[config.mk]
export PLATFORM = asap7
export DESIGN_NAME = sdram_arbiter
export DESIGN_NICKNAME = d
export VERILOG_FILES = /design/src/rtl/sdram_arbiter.sv
export SDC_FILE = /design/constraint.sdc
export NUM_CORES = 1
export LEC_CHECK = 0
export ABC_AREA = 1
export BUFFER_PORTS_ARGS = -buffer_cell BUFx2_ASAP7_75t_R
export CAP_MARGIN = 10
export CORE_ASPECT_RATIO = 1.5
export CORE_MARGIN = 0.75
export CORE_UTILIZATION = 47
export CORNER = TC
export DETAILED_ROUTE_END_ITERATION = 16
export GPL_ROUTABILITY_DRIVEN = 0
export MAX_ROUTING_LAYER = M5
export PLACE_DENSITY = 0.83
export SLEW_MARGIN = 20
export SYNTH_ARGS = -nofsm -noshare
export SYNTH_HDL_FRONTEND = slang
export SYNTH_SLANG_ARGS = --single-unit
[constraint.sdc]
# times in ps, capacitances in fF
create_clock -name clk -period 330 [get_ports clk]
set_input_delay 66 -clock clk [delete_from_list [all_inputs] [get_ports clk]]
set_output_delay 66 -clock clk [all_outputs]
set_load 10 [all_outputs]
[src/rtl/sdram_arbiter.sv]
// sdram_arbiter: grants the SDRAM PHY to one of four clients (init, refresh,
// write, read) and muxes the granted client's command/address/data onto the PHY.
// Optional build macro SDRAM_RR_ARB_EN: alternate write/read grants when both
// request together; when undefined, write always beats read.
module sdram_arbiter #(
  parameter int ADDR_W     = 13,
  parameter int BA_W       = 2,
  parameter int DQ_W       = 16,
  parameter int OP_TIMEOUT = 1024
) (
  input  logic                   clk,
  input  logic                   rst_n,
  input  logic [3:0]             init_cmd,
  input  logic [ADDR_W-1:0]      init_addr,
  input  logic                   init_done,
  input  logic                   aref_req,
  input  logic [3:0]             aref_cmd,
  input  logic [ADDR_W-1:0]      aref_addr,
  output logic                   aref_en,
  input  logic                   aref_done,
  input  logic                   wr_req,
  input  logic                   rd_req,
  input  logic [3:0]             wr_cmd,
  input  logic [3:0]             rd_cmd,
  input  logic [BA_W+ADDR_W-1:0] wr_addr,
  input  logic [BA_W+ADDR_W-1:0] rd_addr,
  input  logic [DQ_W-1:0]        wr_dq,
  output logic                   wr_en,
  output logic                   rd_en,
  input  logic                   wr_done,
  input  logic                   rd_done,
  output logic [3:0]             sdram_cmd,
  output logic [ADDR_W-1:0]      sdram_addr,
  output logic [BA_W-1:0]        sdram_ba,
  output logic [DQ_W-1:0]        sdram_dq_out,
  output logic                   sdram_dq_oe,
  output logic                   err_timeout
);

  localparam int CNT_W = $clog2(OP_TIMEOUT + 1);
  // Last counter value seen in an operation state before the timeout edge.
  localparam logic [CNT_W-1:0] CNT_LAST = CNT_W'(OP_TIMEOUT - 1);
  localparam logic [3:0] CMD_NOP = 4'b0111;

  typedef enum logic [4:0] {
    INIT  = 5'b00001,
    ARBIT = 5'b00010,
    AREF  = 5'b00100,
    WRITE = 5'b01000,
    READ  = 5'b10000
  } state_t;

  state_t           state_q;
  logic             aref_en_q;
  logic             wr_en_q;
  logic             rd_en_q;
  logic             err_timeout_q;
  logic             ref_pend_q;
  logic [CNT_W-1:0] cnt_q;
  logic             pick_wr_d;
  logic             op_done_d;
`ifdef SDRAM_RR_ARB_EN
  logic             rr_last_wr_q;
`endif

  // Write-vs-read choice when no refresh is wanted, and done of the active client
  always_comb begin
    pick_wr_d = wr_req;
`ifdef SDRAM_RR_ARB_EN
    if (wr_req && rd_req) begin
      pick_wr_d = !rr_last_wr_q;
    end
`endif
    op_done_d = 1'b0;
    case (state_q)
      AREF:    op_done_d = aref_done;
      WRITE:   op_done_d = wr_done;
      READ:    op_done_d = rd_done;
      default: op_done_d = 1'b0;
    endcase
  end

  // Arbitration FSM with registered grant pulses, timeout counter and refresh pending
  always_ff @(posedge clk) begin
    if (!rst_n) begin
      state_q       <= INIT;
      aref_en_q     <= 1'b0;
      wr_en_q       <= 1'b0;
      rd_en_q       <= 1'b0;
      err_timeout_q <= 1'b0;
      ref_pend_q    <= 1'b0;
      cnt_q         <= '0;
`ifdef SDRAM_RR_ARB_EN
      rr_last_wr_q  <= 1'b0;
`endif
    end else begin
      aref_en_q     <= 1'b0;
      wr_en_q       <= 1'b0;
      rd_en_q       <= 1'b0;
      err_timeout_q <= 1'b0;
      case (state_q)
        INIT: begin
          if (init_done) state_q <= ARBIT;
        end
        ARBIT: begin
          cnt_q <= '0;
          if (aref_req || ref_pend_q) begin
            state_q    <= AREF;
            aref_en_q  <= 1'b1;
            ref_pend_q <= 1'b0;
          end else if (pick_wr_d) begin
            state_q <= WRITE;
            wr_en_q <= 1'b1;
`ifdef SDRAM_RR_ARB_EN
            rr_last_wr_q <= 1'b1;
`endif
          end else if (rd_req) begin
            state_q <= READ;
            rd_en_q <= 1'b1;
`ifdef SDRAM_RR_ARB_EN
            rr_last_wr_q <= 1'b0;
`endif
          end
        end
        AREF, WRITE, READ: begin
          // A refresh request arriving mid-operation must not be lost
          if (aref_req) ref_pend_q <= 1'b1;
          if (op_done_d) begin
            state_q <= ARBIT;
          end else if (cnt_q == CNT_LAST) begin
            state_q       <= ARBIT;
            err_timeout_q <= 1'b1;
          end else begin
            cnt_q <= cnt_q + 1'b1;
          end
        end
        default: state_q <= INIT;
      endcase
    end
  end

  assign aref_en     = aref_en_q;
  assign wr_en       = wr_en_q;
  assign rd_en       = rd_en_q;
  assign err_timeout = err_timeout_q;

  // PHY output mux driven by the current owner of the bus
  always_comb begin
    sdram_cmd    = CMD_NOP;
    sdram_addr   = '0;
    sdram_ba     = '0;
    sdram_dq_out = '0;
    sdram_dq_oe  = 1'b0;
    case (state_q)
      INIT: begin
        sdram_cmd  = init_cmd;
        sdram_addr = init_addr;
      end
      AREF: begin
        sdram_cmd  = aref_cmd;
        sdram_addr = aref_addr;
      end
      WRITE: begin
        sdram_cmd    = wr_cmd;
        sdram_addr   = wr_addr[ADDR_W-1:0];
        sdram_ba     = wr_addr[BA_W+ADDR_W-1:ADDR_W];
        sdram_dq_out = wr_dq;
        sdram_dq_oe  = 1'b1;
      end
      READ: begin
        sdram_cmd  = rd_cmd;
        sdram_addr = rd_addr[ADDR_W-1:0];
        sdram_ba   = rd_addr[BA_W+ADDR_W-1:ADDR_W];
      end
      default: begin
        sdram_cmd = CMD_NOP;
      end
    endcase
  end

endmodule
Word-level counts from Yosys, hierarchy flattened
Cells that the tools add are included.

word-level totals
  bits of input ports = 97
  word-level logic and storage cells = 57
  output and inout port bits = 40
  register bits = 21

operators by class
  equality and inequality tests = 13
  bitwise gates (word level) = 3
  add/sub/neg operators = 1
  reductions and logical operators = 10
  muxes and demuxes = 23

operators with widths
  operator                                          count
  case mux 13 bit (4 select lines)                  1
  two-way mux 5 bit                                 6
  two-way mux 11 bit                                2
  case mux 11 bit (2 select lines)                  1
  two-way mux 16 bit                                1
  case mux 4 bit (4 select lines)                   1
  case mux 5 bit (3 select lines)                   1
  adder 11 x 1 -> 11 bit (second input constant)    1
  == test 11 x 10 -> 1 bit (second input constant)  1
  != test 2 bit (second input constant)             5
  AND reduction 3 bit                               3
  OR reduction 3 bit                                3
  two-way mux 1 bit                                 7
  == test 5 x 1 -> 1 bit (second input constant)    1
  == test 5 x 2 -> 1 bit (second input constant)    1
  == test 5 x 3 -> 1 bit (second input constant)    1
  == test 5 x 4 -> 1 bit (second input constant)    1
  == test 5 bit (second input constant)             1
  != test 4 bit (second input constant)             1
  case mux 2 bit (2 select lines)                   1
  OR reduction 4 bit                                1
  != test 3 bit (second input constant)             1
  inverter 1 bit                                    3
  case mux 1 bit (3 select lines)                   1
  other kinds (4)                                   4

Depth between registers and ports, before layout
Gate-level depths: netlist of run 1.

  word-level depth = 4
  depth in mapped cells = 12
  mapped depth without buffers = 12

Worst setup path after synthesis of run 1
Ideal clock, no wire load.

  path kind = flip-flop to output port
  start = register state_q[4]
  end = output sdram_cmd[0]
  cell stages (with the launch flop) = 9
  arrival = 277.5 ps
  buffers on the path = 1
  path slack = -13.5 ps
  required time = 264.0 ps
  path through = DFFHQNx1 INVx2 NAND3x1 NOR2x2 NOR2x2 NAND2x2 BUFx6f NOR2x1 OR3x1

on the way
  longest elaborated chain between the ends = 2
  elaborated cells on any way between the ends = 5
  classes of those cells = eq/ne (4); mux (1)

RTL lines
  element                                      RTL line  source
  start, declared                              53        state_t state_q;
  start signal, assigned                       86        state_q <= INIT;
  start signal, assigned                       103       if (init_done) state_q <= ARBIT;
  start signal, assigned                       108       state_q <= AREF;
  == test 5 bit, or another cell as far along  154       case (state_q)
  case mux 4 bit (4 select lines) (*)          154
  end, declared                                32        output logic [3:0] sdram_cmd,

Mark *: on every way between the ends. The rest lies on a longest branch, timed or not.

Final worst setup path of run 1
  start = register state_q[0]
  end = output sdram_addr[0]

on the way
  longest elaborated chain between the ends = 2
  elaborated cells on any way between the ends = 5
  classes of those cells = eq/ne (4); mux (1)

RTL lines
  element                                      RTL line  source
  == test 5 bit, or another cell as far along  154
  case mux 13 bit (4 select lines) (*)         154
  end, declared                                33        output logic [ADDR_W-1:0] sdram_addr,

Marks and branches as above.

==> results by group, run 1 <==
STA
  – Setup ws final: -45.27 ps
  – Hold Fails Final Rpt: 0
  – Setup violations, final: 34
  – Clock Skew: 4.218 ps
  – Max Clk Rate: about 2700 MHz
  – Unrepaired setup endpoints after global routing: yes
  – Crit share post-route: 113.7%
  – Setup TNS: -889.7 ps
  – Slew @ Worst Pin: 116.7 ps
  – Minimum hold slack: 31.85 ps
  – Fin crit period: roughly 380 ps
  – Max_slew headroom: 63.53%
  – Slew Viols, Final: 0

Drt
  – DRT iter0 DRCs: 49
  – Number of routed nets with antenna violations: 0
  – # DRC: 0
  – Routed wire length: 936 microns
  – M3 wire length: 494 microns
  – DRT Pass-1 Iters: 4
  – Vias: 3058
  – Vias/cell: 6.153
  – Routed length per instance: about 1.9 microns
  – WL M4: 112 microns
  – M2 WL: 285 microns

Setup path
  – Max FO, Critical Path: 6
  – Worst Reg-to-Reg Cells: 12
  – CP endpoint kind: output port
  – R2r startpoint: state_q[4]$_SDFFE_PN0P_
  – Worst R2R Setup Slack: 6 ps
  – Critical path origin: state_q[0]$_SDFFE_PN1P_
  – Buf/Inv on CP: 3
  – WP data required: 264 ps
  – R2r endpoint: cnt_q[10]$_SDFFE_PN0P_
  – Max incr delay on CP: between 70 and 80 ps
  – Delay-heaviest family, CP: buffers and inverters
  – Critical Path, Cell by Cell: BUFx6f -> NAND3x2 -> NOR2x2 -> BUFx6f -> AO22x1 -> AO221x1 -> BUFx6f
  – CP max-delay cell: DFFHQNx2
  – CP Class: reg2out
  – Most used cell, CP: BUFx6f
  – Worst EP arrival: 309 ps
  – Worst setup SP type: register

Power
  – P_leak: 54.03 nW
  – Worst vdd rail ir drop: between 0.004 and 0.005 V
  – PwrDens: roughly 17000 mW/mm^2
  – Power, Total: 845.0 uW

Floorplan
  – Area of the die: 91.94 sq um
  – IO Pins: 137
  – Die H: between 10 and 15 microns
  – Row Count: 36
  – Initial Utilization: 48.12%
  – Placeable Area: 63.51 sq um
  – Die X-Extent: 8.083 microns

Placement
  – IO Port Bufs: 136
  – Post-DP Area: 43.35 sq um
  – DP Worst Slack: 8.313 ps
  – Post-Place Cells: 469
  – Final HPWL DP: 682.7 microns

Finish
  – Final Util: 77.92%
  – Antenna Cells: 0
  – Share of layout cells above drive strength 1: ~60%
  – Non-filler cells, final: 497
  – Nets@finish: 523
  – Most frequent cells in the layout: 104 x BUFx2, 44 x BUFx6f, 31 x INVx1, 27 x BUFx3, 24 x AND3x1
  – Most common cell after layout, fill and taps aside: BUFx2
  – Area grow syn2layout: 61.93%
  – Final design area excluding fillers: a little under 50 sq um

CTS
  – CTS Buf Count: 3
  – CTS Hold Buffers Added: 0
  – H-tree levels: 1
  – CTS tree: built
  – Clock Sinks: 21
  – Longest Clk Path Bufs: 2
  – Root Driver: BUFx2
  – Clock transition at path regs: 36 ps
  – Worst skew pair latency: 48 ps

Hold path
  – Hold EP: rd_en$_SDFF_PP0_
  – Cell depth of the worst min-delay path: 2
  – Min-delay worst type: in2reg
  – Hold Startpoint: rd_req

Global route
  – GR Util All Layers: between 10% and 20%
  – Largest net degree at the start of global routing: 20
  – GR Overflow Total: 0
  – Vias in the first global route: 2990
  – First-pass GRT wire length: 1436 microns

Logic synthesis
  – Syn Nets: 351
  – Synth async-reset ratio: 0%
  – Post-Syn Area per Cell: 0.1203 sq um
  – Post-synthesis sequential element count: 21
  – Main combinational cell family by area after synthesis: simple AND/OR/NAND/NOR gates
  – Post-synthesis sequential area ratio: 20.04%
  – Post-synthesis adder-cell area fraction: 0%
  – Mapped Area: 30.56 sq um
  – Post-synthesis compound-gate area fraction: around a quarter
  – Xor and xnor area share after synthesis: 2.624%
  – Top FF cell, synth: DFFHQNx1
  – YS warnings: 1
  – Post-synthesis cell type count: 27
  – Simple-Gate Fraction of Synth Area: slightly above 40%
  – Mapped Cells: 254

Outcome
  – Status: finished, violations left
  – Violated checks: setup timing

Run
  – Maxcap violations: 0
per-layer routing:
layer  global-route usage, %  up-vias  share of wire (%)
M2                     21.56     1543                 30
M7                         -        -                  0
M4                     4.724       55                 12
M1                         -     1214                  -
M5                     4.327        0                4.7
M6                         -        0                  0
M3                     28.17      246                 53
worst reg2reg max path, stage delays in order (launching register included):
cell and delay, ps:
DFFHQNx2 80, NAND3x2 37, NOR2x2 26, BUFx6f 23, NOR2x2 12, NAND2x2 14
BUFx6f 21, INVx4 9, NOR2x2 13, AOI21x1 23, BUFx6f 27, OAI21x1 16
NOR2x2 12
repair_timing:
item | CTS | global route
gates cloned | 3 | 2
endpoints found under the setup margin | 36 | 47
gates resized for setup | 122 | 16
pin swaps | 24 | 10
setup buffers | 15 | 4
sequential cells by signal, indices dropped and copies added, names as in the netlist:
signal,flops
aref_en,1
cnt_q,11
err_timeout,1
rd_en,1
ref_pend_q,1
state_q,5
wr_en,1
worst max-delay path by stage:
stage,to,slack (ps),depth (start not counted)
after global routing,sdram_addr[5],-54,7
after CTS,sdram_cmd[0],-40,6
after floorplan,sdram_ba[0],-0.7,4
final,sdram_addr[0],-45,7
after detailed placement,sdram_addr[5],8,7
after global placement,sdram_addr[5],9,7
cell usage after synthesis, types with 7 or more instances:
| master | count | area (sq um) |
|---|---|---|
| AND2x2 | 8 | 0.6998 |
| AND3x1 | 24 | 2.100 |
| AO221x1 | 15 | 2.187 |
| AO22x1 | 15 | 1.968 |
| AO32x1 | 7 | 0.8165 |
| AOI21x1 | 12 | 1.400 |
| BUFx2 | 9 | 0.6561 |
| DFFHQNx1 | 21 | 6.124 |
| INVx1 | 32 | 1.400 |
| NAND2x1 | 17 | 1.487 |
| NAND2x2 | 9 | 1.312 |
| NAND3x1 | 9 | 1.443 |
| NOR2x1 | 21 | 1.837 |
| NOR2x2 | 13 | 1.895 |
| OAI21x1 | 12 | 1.400 |
logic make-up (layout without fill, tap and decap cells):
group,Yosys count,count (layout)
flip-flops,21,21
AO/OA/AOI/OAI,63,63
AND/OR/NAND/NOR,113,114
XOR/XNOR,5,5
buffers and inverters,52,222
final cells by class:
| cell class | count | area, sq um |
|---|---|---|
| clock buffer | 4 | 0.2916 |
| fill | 291 | 14.03 |
| inverter | 39 | 1.895 |
| multi-input combinational | 182 | 21.96 |
| sequential | 21 | 6.153 |
| tap | 72 | 2.100 |
| timing repair buffer | 179 | 17.09 |
power breakdown:
part	internal [mW]	total [mW]	leakage (nW)	switching, mW
combinational	0.290	0.697	49.0	0.407
sequential	0.0987	0.112	4.73	0.0135
clock	0.0124	0.0361	0.273	0.0237
total	0.401	0.845	54.0	0.444
No activity file was read; power rests on OpenSTA's default activity.
==> run 2, diff against run 1 <==
--- a/config.mk
+++ b/config.mk
@@ -16,6 +16,7 @@
 export GPL_ROUTABILITY_DRIVEN = 0
 export MAX_ROUTING_LAYER = M5
 export PLACE_DENSITY = 0.83
+export REMOVE_ABC_BUFFERS = 1
 export SLEW_MARGIN = 20
 export SYNTH_ARGS = -nofsm -noshare
 export SYNTH_HDL_FRONTEND = slang
==> run 2 against run 1 <==
Against the previous run: the flow still finishes with violations (setup timing); combinational power shrank 2%; count of clock-buffer cells in the layout unchanged; largest power group unchanged; critical path type unchanged; clock power about the same.
==> results by group, run 2 (same netlist as run 1, synthesis figures left out) <==
Outcome
  – Status: finished, violations left
  – Violated checks: setup timing

Drt
  – DRT Pass-1 Iters: 5
  – Vias: a little over 3000
  – # DRC: 0
  – Routed length per instance: between 1.5 and 2 microns
  – Number of routed nets with antenna violations: 0
  – Vias/cell: 6.247
  – DRT iter0 DRCs: 53
  – Routed wire length: 920 microns

CTS
  – H-tree levels: 1
  – Clock Sinks: 21
  – Longest Clk Path Bufs: 2
  – CTS Buf Count: 3
  – Clock transition at path regs: 38 ps
  – Root Driver: BUFx2
  – CTS tree: built
  – Worst skew pair latency: 49 ps
  – CTS Hold Buffers Added: 0

STA
  – Clock Skew: 5.002 ps
  – Crit share post-route: 114.3%
  – Slew Viols, Final: 0
  – Minimum hold slack: between 30 and 40 ps
  – Max_slew headroom: 65.13%
  – Unrepaired setup endpoints after global routing: yes
  – Slew @ Worst Pin: between 100 and 150 ps
  – Setup ws final: -47.21 ps
  – Max Clk Rate: 2651 MHz
  – Setup TNS: -1143 ps
  – Fin crit period: 377.2 ps
  – Hold Fails Final Rpt: 0
  – Setup violations, final: 40

Floorplan
  – Placeable Area: approximately 64 sq um
  – Die X-Extent: around 8.1 microns
  – IO Pins: 137
  – Die H: about 11 microns
  – Row Count: 36
  – Initial Utilization: a little under 50%
  – Area of the die: ~90 sq um

Hold path
  – Hold Startpoint: rd_req
  – Min-delay worst type: in2reg

Finish
  – Largest regs: cnt_q (11), state_q (5)
  – Nets@finish: approximately 520
  – Share of layout cells above drive strength 1: 56.53%
  – Non-filler cells, final: 493
  – Filler Cell Count: 300
  – Antenna Cells: 0
  – Largest Register: cnt_q
  – Most common cell after layout, fill and taps aside: BUFx2
  – Max reg flops: 11
  – Area grow syn2layout: 56.39%
  – Most frequent cells in the layout: 119 x BUFx2, 32 x INVx1, 32 x BUFx6f, 27 x BUFx3, 24 x AND3x1

Placement
  – DP Worst Slack: -3.686 ps
  – Post-Place Cells: 471
  – Final HPWL DP: 689.8 microns
  – IO Port Bufs: 136

Global route
  – GR Util All Layers: 15.70%
  – GR Overflow Total: 0
  – Largest net degree at the start of global routing: 20
  – Vias in the first global route: 2947
  – First-pass GRT wire length: 1421 microns

Setup path
  – WP data required: around 260 ps
  – Worst EP arrival: 311 ps
  – Worst R2R Setup Slack: -8 ps
  – R2r endpoint: state_q[4]$_SDFFE_PN0P_
  – Critical path origin: state_q[0]$_SDFFE_PN1P_
  – CP Class: reg2out
  – Worst setup SP type: register
  – CP Capture Point: sdram_cmd[1]
  – Max FO, Critical Path: 6
  – CP endpoint kind: output port
  – R2r startpoint: state_q[0]$_SDFFE_PN1P_
  – Worst Reg-to-Reg Cells: 12

Power
  – P_leak: 48.68 nW
  – PwrDens: 17440 mW/mm^2
  – Worst vdd rail ir drop: 0.004322 V

Run
  – Maxcap violations: 0
-- run 2: final cells by class --
type | count | area (sq um) | share of cell area [%]
timing repair buffer | 175 | 15.53 | 32.49
clock buffer | 4 | 0.2916 | 0.6101
inverter | 39 | 1.895 | 3.966
tap | 72 | 2.100 | 4.393
sequential | 21 | 6.167 | 12.90
multi-input combinational | 182 | 21.81 | 45.64
-- run 2: critical path, stage by stage (launching register included) --
cell and delay [ps]:
DFFHQNx2 82, NAND3x2 22, BUFx6f 23, NOR2x2 20, INVx5 10, NAND2x2 18, NOR2x2 20, OR3x1 35
BUFx6f 25
-- run 2: per-stage QoR --
step	area, sq um	util, %	total power, mW
after floorplan	29.20	-	0.5176
after global placement	43.26	68.11	0.6482
after detailed placement	43.26	68.11	0.6518
after CTS	46.87	73.81	0.8029
after global routing	47.79	75.25	0.8552
final	47.79	75.25	0.8333
-- run 2: worst min path at each step --
stage | endpoint | cells past startpoint
floorplan | cnt_q[0]$_SDFFE_PN0P_ | 2
global placement | state_q[2]$_SDFFE_PN0P_ | 3
detailed placement | state_q[2]$_SDFFE_PN0P_ | 3
CTS | rd_en$_SDFF_PP0_ | 2
global route | rd_en$_SDFF_PP0_ | 2
finish | rd_en$_SDFF_PP0_ | 2
-- run 2: power breakdown --
group	switching [mW]	leakage [nW]	internal, mW
Clock	0.0236	0.273	0.0124
Combinational	0.404	43.6	0.279
Sequential	0.0158	4.78	0.0991
-- run 2: metal layers --
metal	wire length, microns	GRT usage (%)	vias to the layer above
M1	-	-	1206
M5	40	3.750	0
M3	457	25.93	281
M4	132	3.832	49
M7	0	-	-
M2	289	24.55	1544
M6	0	-	0
-- run 2: repair_timing --
item	in CTS	in global routing
gates resized for setup	83	6
gates cloned	2	1
setup buffers	8	7
setup endpoints to repair	36	40
pin swaps	11	7
